`src/rtl/apb_slave_responder.sv`:
```
// APB slave with a small byte-strobed register memory and programmable wait states.
// Optional macro APB_SLAVE_PROT_CHECK_EN rejects unprivileged writes (pprot[0]=0) with pslverr.
module apb_slave_responder #(
  parameter int          ADDRESS_WIDTH = 32,
  parameter int          DATA_WIDTH    = 32,
  parameter int          MEM_DEPTH     = 16,
  parameter logic [31:0] BASE_ADDR     = 32'h0
) (
  input  logic                      pclk,
  input  logic                      preset_n,
  input  logic                      psel,
  input  logic                      penable,
  input  logic                      pwrite,
  input  logic [ADDRESS_WIDTH-1:0]  paddr,
  input  logic [DATA_WIDTH-1:0]     pwdata,
  input  logic [DATA_WIDTH/8-1:0]   pstrb,
  input  logic [2:0]                pprot,
  input  logic [3:0]                wait_states,
  output logic                      pready,
  output logic [DATA_WIDTH-1:0]     prdata,
  output logic                      pslverr
);

  localparam int STRB_W = DATA_WIDTH / 8;
  localparam int IDX_W  = (MEM_DEPTH > 1) ? $clog2(MEM_DEPTH) : 1;
  localparam logic [ADDRESS_WIDTH-1:0] BASE = ADDRESS_WIDTH'(BASE_ADDR);
  localparam logic [ADDRESS_WIDTH:0]   SPAN = (ADDRESS_WIDTH + 1)'(4 * MEM_DEPTH);

  localparam logic [1:0] IDLE  = 2'd0;
  localparam logic [1:0] WAIT  = 2'd1;
  localparam logic [1:0] READY = 2'd2;

  function automatic logic [DATA_WIDTH-1:0] merge_bytes(
    input logic [DATA_WIDTH-1:0] old_word,
    input logic [DATA_WIDTH-1:0] new_word,
    input logic [STRB_W-1:0]     strb
  );
    logic [DATA_WIDTH-1:0] r;
    r = old_word;
    for (int b = 0; b < STRB_W; b++) begin
      if (strb[b]) r[8*b +: 8] = new_word[8*b +: 8];
    end
    return r;
  endfunction

  logic [1:0]              state;
  logic [3:0]              cnt;
  logic [DATA_WIDTH-1:0]   mem [MEM_DEPTH];

  logic [IDX_W-1:0]        idx_p0;
  logic                    wr_p0;
  logic                    err_p0;
  logic [DATA_WIDTH-1:0]   wdata_p0;
  logic [STRB_W-1:0]       strb_p0;

  logic [ADDRESS_WIDTH-1:0] offset;
  logic [IDX_W-1:0]         idx_in;
  logic                     addr_err;
  logic                     prot_err;
  logic                     req_err;
  logic                     setup;

  assign offset   = paddr - BASE;
  assign idx_in   = offset[IDX_W+1:2];
  assign addr_err = (paddr < BASE) || ({1'b0, offset} >= SPAN) || (paddr[1:0] != 2'b00);

`ifdef APB_SLAVE_PROT_CHECK_EN
  logic unused_prot;
  assign prot_err    = pwrite & ~pprot[0];
  assign unused_prot = ^pprot[2:1];
`else
  logic unused_prot;
  assign prot_err    = 1'b0;
  assign unused_prot = ^pprot;
`endif

  assign req_err = addr_err | prot_err;
  assign setup   = (state == IDLE) && psel && !penable;
  assign pready  = (state == READY);

  // request capture: setup-phase fields held for the rest of the transfer
  always_ff @(posedge pclk) begin
    if (setup) begin
      idx_p0   <= idx_in;
      wr_p0    <= pwrite;
      wdata_p0 <= pwdata;
      strb_p0  <= pstrb;
      err_p0   <= req_err;
    end
  end

  // control: FSM, wait counter, response registers and storage
  always_ff @(posedge pclk or negedge preset_n) begin
    if (!preset_n) begin
      state   <= IDLE;
      cnt     <= 4'd0;
      prdata  <= '0;
      pslverr <= 1'b0;
      for (int i = 0; i < MEM_DEPTH; i++) mem[i] <= '0;
    end else begin
      case (state)
        IDLE: begin
          if (setup) begin
            if (wait_states == 4'd0) begin
              state   <= READY;
              prdata  <= (!pwrite && !req_err) ? mem[idx_in] : '0;
              pslverr <= req_err;
            end else begin
              state <= WAIT;
              cnt   <= wait_states;
            end
          end
        end
        WAIT: begin
          cnt <= cnt - 4'd1;
          if (!psel) begin
            state <= IDLE;
            cnt   <= 4'd0;
          end else if (cnt == 4'd1) begin
            state   <= READY;
            prdata  <= (!wr_p0 && !err_p0) ? mem[idx_p0] : '0;
            pslverr <= err_p0;
          end
        end
        READY: begin
          // psel low aborts; psel with penable completes; psel without penable holds
          if (!psel || penable) begin
            state   <= IDLE;
            prdata  <= '0;
            pslverr <= 1'b0;
            if (psel && wr_p0 && !err_p0)
              mem[idx_p0] <= merge_bytes(mem[idx_p0], wdata_p0, strb_p0);
          end
        end
        default: begin
          state   <= IDLE;
          prdata  <= '0;
          pslverr <= 1'b0;
        end
      endcase
    end
  end

endmodule

```
`config.mk`:
```
export PLATFORM = asap7
export DESIGN_NAME = apb_slave_responder
export DESIGN_NICKNAME = d
export VERILOG_FILES = /design/src/rtl/apb_slave_responder.sv
export SDC_FILE = /design/constraint.sdc
export NUM_CORES = 1
export LEC_CHECK = 0
export BUFFER_PORTS_ARGS = -buffer_cell BUFx2_ASAP7_75t_R
export CAP_MARGIN = 20
export CORE_UTILIZATION = 47
export CORNER = BC
export CTS_BUF_LIST = BUFx4_ASAP7_75t_R BUFx8_ASAP7_75t_R
export DETAILED_ROUTE_END_ITERATION = 6
export HOLD_SLACK_MARGIN = 15.0
export PLACE_DENSITY_LB_ADDON = 0.2
export SLEW_MARGIN = 15
export SYNTH_ARGS = -nofsm -noshare
export SYNTH_HDL_FRONTEND = slang
export SYNTH_SLANG_ARGS = --single-unit
```
`constraint.sdc`:
```
# times in ps, capacitances in fF
create_clock -name pclk -period 410 [get_ports pclk]
set_input_delay 41 -clock pclk [delete_from_list [all_inputs] [get_ports pclk]]
set_output_delay 41 -clock pclk [all_outputs]
set_load 2 [all_outputs]
```
==> flow_metrics.tcl, run 1 <==
set metrics [dict create \
    area_growth_pct 8.914 \
    rsz0062_at_grt "no" \
    synth.cell_area_um2 576.7 \
    register_area_um2 221.2 \
    slew-limit-headroom_pct 25.70 \
    post-route-cell-area_um2 628.1 \
    drive_gt1_share_pct 37.86 \
    grt.total_usage_pct 13.20 \
    worstSkewPairLatency_ps 75 \
    pin_count 114 \
    vias 44360 \
    worst_path_largest_cell_delay_ps 91 \
    cts_tree "built" \
    synth_cell_type_count 35 \
    dpl.hpwl_mm 8.690 \
    ctsResizeCount 0 \
    crit_family "simple AND/OR/NAND/NOR gates" \
    path_buf_inv 2 \
    final_cell_mix "DFFASRHQNx1, TIEHIx1, NAND2x1" \
    cts_buffers 75 \
    rows 129 \
    synth_warnings 1 \
    critical-path-slowest-cell "AND4x2" \
    hold_viol 0 \
    numPortBuffers 110 \
    ys_seq_elements 593 \
    max_freq_ghz 3.062 \
    htreeDepth 3 \
    core_area_um2 1219 \
    tns_ps 0 \
    syn_inst 4490 \
    cap_violations 0 \
    worstMarginPinSlew_ps 237.8 \
    status "complete, no violations" \
    cts_sinks 593 \
    cts-root-buf "BUFx8" \
    worst-endpoint-required_ps 469 \
    dr.first_iter.drc_count 1220 \
    vias_per_cell 8.080 \
    drc_errors 0 \
    clk_pin_slew_ps 12 \
    globalRouteOverflowTotal 0 \
    diodes 0 \
    die_y_um 37.03 \
    design.die.area_um2 1371 \
    initial_core_util_pct 47.32 \
    fillers 6479 \
    drtAntennaViolNets 0 \
    place.gp.congestion 0.5745 \
    path_max_fanout 137 \
    critPathArrivalTime_ps 386 \
    min_path_type "in -> reg" \
    power.density_nw_per_um2 9408 \
    drv_slew 0 \
    multiInputGateArea_um2 299.8 \
    pre_cts_slack_ps 97.04 \
    die_w_um 37.03 \
    ys_seq_area_share_pct 38.34 \
    setup_slack_ps 83.37 \
    grt_pass1_vias 37994 \
    cellLeakagePower_nw 379.6 \
    crit_chain "BUFx6f > AND4x2 > BUFx3 > AND2x2 > AO21x2" \
    post-route-period-util_pct 79.67 \
    r2r_setup_slack_ps 83 \
    synth.avg_cell_area_um2 0.1284 \
    crit_type "reg -> reg" \
    finalCriticalPeriod_ps 326.6 \
    cts_buffer_depth 3 \
    nets 5186 \
    post_dp_cell_area_um2 594.9 \
    detail_route.wl_per_cell_um 2.792 \
    setup_viol 0 \
    skew_ps 5.553 \
    dr.pass1.iters 4 \
    grt_start_max_net_pins 138 \
    peakVddDrop_mv 3.617 \
    critPathCaptureType "flip-flop" \
    wirelength_mm 15.33 \
    cp-start-kind "flip-flop" \
    grt_pass1_wl_mm 22.35 \
]
==> state kept, by name, summed over array words and instances, names as in the netlist <==
register / flops
wdata_p0: 32
wr_p0: 1
idx_p0: 4
mem: 512
strb_p0: 4
state: 2
cnt: 4
pslverr: 1
prdata: 32
err_p0: 1
==> through the flow <==
step	cells	power (mW)	hold WS, ps	util, %
floorplan	5040	3.586	24.10	-
global placement	5182	3.750	47.08	48.81
detailed placement	5182	3.752	46.40	48.81
CTS	5490	5.884	15.26	51.54
global route	5490	6.051	19.73	51.54
finish	5490	5.909	24.60	51.54
==> cells in the mapped netlist, drive strengths merged <==
cell	number	area share, %
OR2	32	0.49
AO221	1	0.025
BUF	403	6.4
AO31	32	1.3
DFFASRHQN	551	36
OR3	99	1.5
OA33	64	1.6
DFFHQN	42	2.1
AND2	521	7.9
TIEHI	1	0.0076
AO32	35	0.71
AO21	582	9.4
AO211	1	0.040
NAND3	1	0.028
OA211	482	9.7
OR4	10	0.18
OR5	1	0.020
INV	442	3.4
AO22	68	1.5
OA21	38	0.67
AND4	21	0.37
AND5	2	0.071
NAND2	530	8.0
NOR3	1	0.028
NOR2	490	7.4
AND3	7	0.11
OAI21	33	0.67
==> layout make-up <==
type	instances	area share, %
sequential	593	35.21
clock buffer	127	3.201
timing repair buffer	392	5.327
multi-input combinational	3051	47.72
tap	323	1.499
clock inverter	11	0.1184
tie	551	3.837
inverter	442	3.087
==> tightest hold or removal path, delay by kind of cell <==
kind,cells,cell delay (ps)
compound gates,1,17
buf+inv,1,10
simple gates,4,44
==> path summary, 6_finish.rpt <==
| path | start | end | cells after the start |
|---|---|---|---|
| min in group asynchronous | preset_n | mem[274] | 5 |
| max | idx_p0[0] | mem[233] | 5 |
| max in group asynchronous | preset_n | mem[408] | 6 |
| min reg2reg | pslverr | pslverr | 2 |
| min | paddr[25] | prdata[30] | 6 |
| max reg2reg | idx_p0[0] | mem[233] | 5 |
==> layer usage <==
metal  share of wire (%)  track usage [%]  vias to the layer above  wire length, um
M7                 0.026                0                        -                4
M6                     0                0                        2                0
M5                   2.1            2.014                        2              315
M4                    12            2.918                      271             1768
M3                    50            27.66                     3005             7619
M2                    37            31.76                    25354             5618
M1                     -                -                    15726                -
==> timing repair <==
item,4_1_cts,5_1_grt
endpoints found under the hold margin,188,0
hold buffers,170,0
setup buffers,0,0
==> cell families after synthesis <==
| kind of cell | synth area share (%) |
|---|---|
| other | 0.007584 |
| AND/OR/NAND/NOR | 26.17 |
| buffers and inverters | 9.746 |
| flip-flops | 38.34 |
| AO/OA/AOI/OAI | 25.74 |
==> power by group <==
part,switching [mW],leakage [nW],internal [mW]
combinational,1.13,287,0.711
sequential,0.0786,75.4,1.89
clock,0.851,17.6,1.25
Note: power is estimated with default switching activity, not from simulation.
==> run 2: changes to the inputs <==
Clock period 410 ps to 331 ps, I/O delays scaled along.
==> flow_metrics.tcl, run 2 (synthesized netlist as in run 1, its figures left out) <==
set metrics [dict create \
    slew-limit-headroom_pct 25.04 \
    finalCriticalPeriod_ps 298.3 \
    cts_sinks 593 \
    die_w_um 37.03 \
    holdBufCountCts 216 \
    drc_errors 0 \
    grt_start_max_net_pins 88 \
    pin_count 114 \
    dpl.hpwl_mm 9.029 \
    grt_pass1_wl_mm 22.57 \
    crit_type "reg -> reg" \
    cellLeakagePower_nw 385.4 \
    area_growth_pct 10.07 \
    reg.largest.list "mem (512), prdata (32), wdata_p0 (32)" \
    cts-root-buf "BUFx8" \
    worst-endpoint-required_ps 390 \
    hold_viol 0 \
    path_max_fanout 22 \
    cts_setup_buffers 0 \
    tns_ps 0 \
    ctsResizeCount 0 \
    status "complete, no violations" \
    critPathArrivalTime_ps 357 \
    grt_pass1_vias 38169 \
    grt.total_usage_pct 13.28 \
    largest_reg_flops 512 \
    nets 5273 \
    htreeDepth 3 \
    final_cell_mix "DFFASRHQNx1, TIEHIx1, NAND2x1" \
    postLayoutCoreUtil_pct 52.09 \
    worstMarginPinSlew_ps 239.9 \
    cap_violations 0 \
    cts_tree "built" \
    drtAntennaViolNets 0 \
    drive_gt1_share_pct 38.80 \
    max_freq_ghz 3.352 \
    die_y_um 37.03 \
    rows 129 \
    dr.first_iter.drc_count 1368 \
    power.density_nw_per_um2 11420 \
    cts_buffers 74 \
    r2r_setup_slack_ps 33 \
    rsz0062_at_grt "no" \
    diodes 0 \
    core_area_um2 1219 \
    numPortBuffers 110 \
    skew_ps 5.267 \
    peakVddDrop_mv 4.424 \
    globalRouteOverflowTotal 0 \
    cp-start-kind "flip-flop" \
    wirelength_mm 15.42 \
    detail_route.wl_per_cell_um 2.766 \
    post-route-period-util_pct 90.14 \
    worstSkewPairLatency_ps 73 \
    dr.pass1.iters 4 \
    top_register "mem" \
    cts_buffer_depth 3 \
    drv_slew 0 \
    initial_core_util_pct 47.32 \
    place.gp.congestion 0.5810 \
    critPathCaptureType "flip-flop" \
    setup_viol 0 \
    min_path_type "in -> reg" \
    clk_pin_slew_ps 12 \
    design.die.area_um2 1371 \
    vias_per_cell 8.046 \
    vias 44843 \
]
run 2: changes by cell type in the layout (fill, tap and decap cells not counted), sizes merged:
| cell | previous run | this run |
|---|---|---|
| BUF | 519 | 604 |
| INV | 453 | 451 |
run 2: metal layers:
| layer | routed length [um] | share of wire (%) | GRT usage (%) | up-vias |
|---|---|---|---|---|
| M1 | - | - | - | 15896 |
| M2 | 5739 | 37 | 33.65 | 25424 |
| M3 | 7363 | 48 | 26.60 | 3243 |
| M4 | 2013 | 13 | 2.962 | 280 |
| M5 | 299 | 1.9 | 1.775 | 0 |
| M6 | 0 | 0 | 0 | 0 |
| M7 | 0 | 0 | 0 | - |
run 2: per-stage QoR:
| stage | instances | power (mW) | worst slack [ps] | area (um^2) | hold WS [ps] |
|---|---|---|---|---|---|
| after detailed placement | 5223 | 4.657 | 46.53 | 598.8 | 46.13 |
| after floorplan | 5040 | 4.442 | 107.6 | 600.8 | 16.20 |
| after CTS | 5572 | 7.229 | 40.64 | 634.5 | 15.11 |
| final | 5573 | 7.252 | 32.65 | 634.8 | 21.77 |
| after global routing | 5573 | 7.443 | 29.62 | 634.8 | 17.53 |
| after global placement | 5223 | 4.656 | 47.21 | 598.8 | 45.93 |
run 2: worst paths after layout:
check,start,endpoint,depth (start not counted)
worst min-delay path,pwdata[12],wdata_p0[12],6
min in group asynchronous,preset_n,cnt[3],5
worst min register to register,pslverr,pslverr,2
worst max-delay path,state[0],mem[211],5
max in group asynchronous,preset_n,mem[179],6
worst max register to register,state[0],mem[211],5
run 2: report_power, final:
part / internal, mW / leakage, nW / switching (mW)
sequential: 2.33 / 75.4 / 0.0835
combinational: 0.892 / 293 / 1.43
clock: 1.48 / 16.7 / 1.03
run 2: cell type report:
cell class / instances / area, um^2
fillers: 6549 / 584.0
multi-input cells: 3051 / 299.8
flip-flops and latches: 593 / 221.2
repair buffers: 480 / 41.07
tie cells: 551 / 24.10
inverters: 442 / 19.39
clock buffers: 124 / 19.36
well taps: 323 / 9.419
clock inverters: 9 / 0.5395
run 2: critical path: stages (launching register included):
cell,delay (ps)
DFFASRHQNx1,74
AND5x2,53
AND4x2,56
BUFx6f,25
AND2x2,26
AO21x2,15
==> run 3: changes to the inputs <==
Settings changed: CORE_ASPECT_RATIO set to 0.5, CORE_MARGIN set to 3.
==> flow_metrics.tcl, run 3 (synthesized netlist as in run 1, its figures left out) <==
set metrics [dict create \
    grt.total_usage_pct 10.64 \
    detail_route.wl_per_cell_um 2.853 \
    m2Wirelength_mm 5.701 \
    dr_wl_m4_mm 2.403 \
    whs_ps 26.05 \
    htreeDepth 3 \
    cts_tree "built" \
    core_area_um2 1202 \
    skew_ps 5.282 \
    dr.first_iter.drc_count 1209 \
    critPathCaptureType "flip-flop" \
    cts_setup_buffers 0 \
    die_w_um 55.54 \
    die_y_um 30.77 \
    cap_violations 0 \
    drc_errors 0 \
    cts_buffers 68 \
    p_seq_share_pct 34.0 \
    worstSkewPairLatency_ps 74 \
    crit_type "reg -> reg" \
    grt_start_max_net_pins 138 \
    peakVddDrop_mv 5.539 \
    power.density_nw_per_um2 11230 \
    worstMarginPinSlew_ps 219.9 \
    r2r_setup_slack_ps 16 \
    grt_pass1_wl_mm 22.87 \
    pwr-share-comb_pct 33.0 \
    vias_per_cell 8.265 \
    wl_m3_mm 7.118 \
    globalRouteOverflowTotal 0 \
    hold_viol 0 \
    clkPwrFrac_pct 33.0 \
    numPortBuffers 110 \
    ctsResizeCount 0 \
    top_register "mem" \
    final_cell_mix "DFFASRHQNx1, TIEHIx1, NAND2x1" \
    rsz0062_at_grt "no" \
    diodes 0 \
    min_path_type "in -> reg" \
    swShare_pct 35.79 \
    design.die.area_um2 1709 \
    cellLeakagePower_nw 385.1 \
    cts_buffer_depth 3 \
    p_switching_mw 2.538 \
    status "complete, no violations" \
    cp-start-kind "flip-flop" \
    cts_sinks 593 \
    tns_ps 0 \
    holdBufCountCts 222 \
    initial_core_util_pct 47.98 \
    p_int_mw 4.553 \
    finalCriticalPeriod_ps 315.0 \
    cts-root-buf "BUFx8" \
    drive_gt1_share_pct 38.85 \
    slew-limit-headroom_pct 31.28 \
    wirelength_mm 15.63 \
    worst-endpoint-required_ps 397 \
    path_max_fanout 137 \
    nets 5281 \
    clk_pin_slew_ps 13 \
    drv_slew 0 \
    grt_pass1_vias 38917 \
    reg.largest.list "mem (512), prdata (32), wdata_p0 (32)" \
    setup_viol 0 \
    post-route-period-util_pct 95.16 \
    vias 45266 \
    largest_reg_flops 512 \
    max_freq_ghz 3.175 \
    dr.pass1.iters 5 \
    drtAntennaViolNets 0 \
    dpl.hpwl_mm 9.510 \
    rows 90 \
    area_growth_pct 9.475 \
    pin_count 114 \
    place.gp.congestion 0.5826 \
    critPathArrivalTime_ps 381 \
]
[run 3: cell types whose count changed in the layout (fill, tap and decap cells not counted)]
cell and delta:
INVx2 +1, BUFx16f -1, BUFx8 -11, BUFx2 +6
INVx4 +2, BUFx4 -5, BUFx3 -2, INVx1 -2
INVx3 +2, BUFx6f +11
[run 3: area by class of cell]
class	count	area (um^2)
fillers	6289	570.6
multi-input cells	3051	299.8
flip-flops and latches	593	221.2
repair buffers	494	42.62
tie cells	551	24.10
inverters	442	19.39
clock buffers	108	16.93
well taps	226	6.590
clock inverters	12	0.8311
[run 3: worst max-delay path, stage by stage, from the launching register on]
cell	delay [ps]
DFFHQNx2	50
BUFx24	30
OA211x2	70
OA33x2	32
AO21x2	32
AO22x1	29
[run 3: routing by layer]
metal  vias to the layer above  part of all wire, %  track usage [%]
M5                           6                  2.5            1.823
M3                        3621                   46            20.55
M7                           -                    0                0
M2                       25425                   36            26.35
M4                         309                   15            3.182
M1                       15905                    -                -
M6                           0                0.064                0
[run 3: path summary, 6_finish.rpt]
path / from / end / cells past startpoint
min reg2reg: pslverr / pslverr / 2
max reg2reg: idx_p0[0] / mem[455] / 5
min in group asynchronous: preset_n / mem[486] / 5
max: idx_p0[0] / mem[455] / 5
min: paddr[19] / err_p0 / 6
max in group asynchronous: preset_n / mem[185] / 6
[run 3: power groups by stage]
stage	clock, mW	sequential (mW)	combinational, mW
6_report	2.34	2.41	2.34
5_1_grt	2.44	2.42	2.42
4_1_cts	2.34	2.41	2.30
3_5_place_dp	0	2.47	2.20
3_3_place_gp	0	2.47	2.19
2_1_floorplan	0	2.44	2.00
[run 3: metrics by stage]
| stage | std cells | utilization [%] | power, mW | setup slack (ps) | cell area [um^2] |
|---|---|---|---|---|---|
| after global placement | 5135 | 49.70 | 4.652 | 49.76 | 597.4 |
| after detailed placement | 5135 | 49.70 | 4.663 | 49.26 | 597.4 |
| after CTS | 5477 | 52.53 | 7.055 | 43.34 | 631.4 |
| after global routing | 5477 | 52.53 | 7.276 | 12.42 | 631.4 |
| after floorplan | 5040 | - | 4.442 | 107.6 | 600.8 |
| final | 5477 | 52.53 | 7.092 | 16.03 | 631.4 |
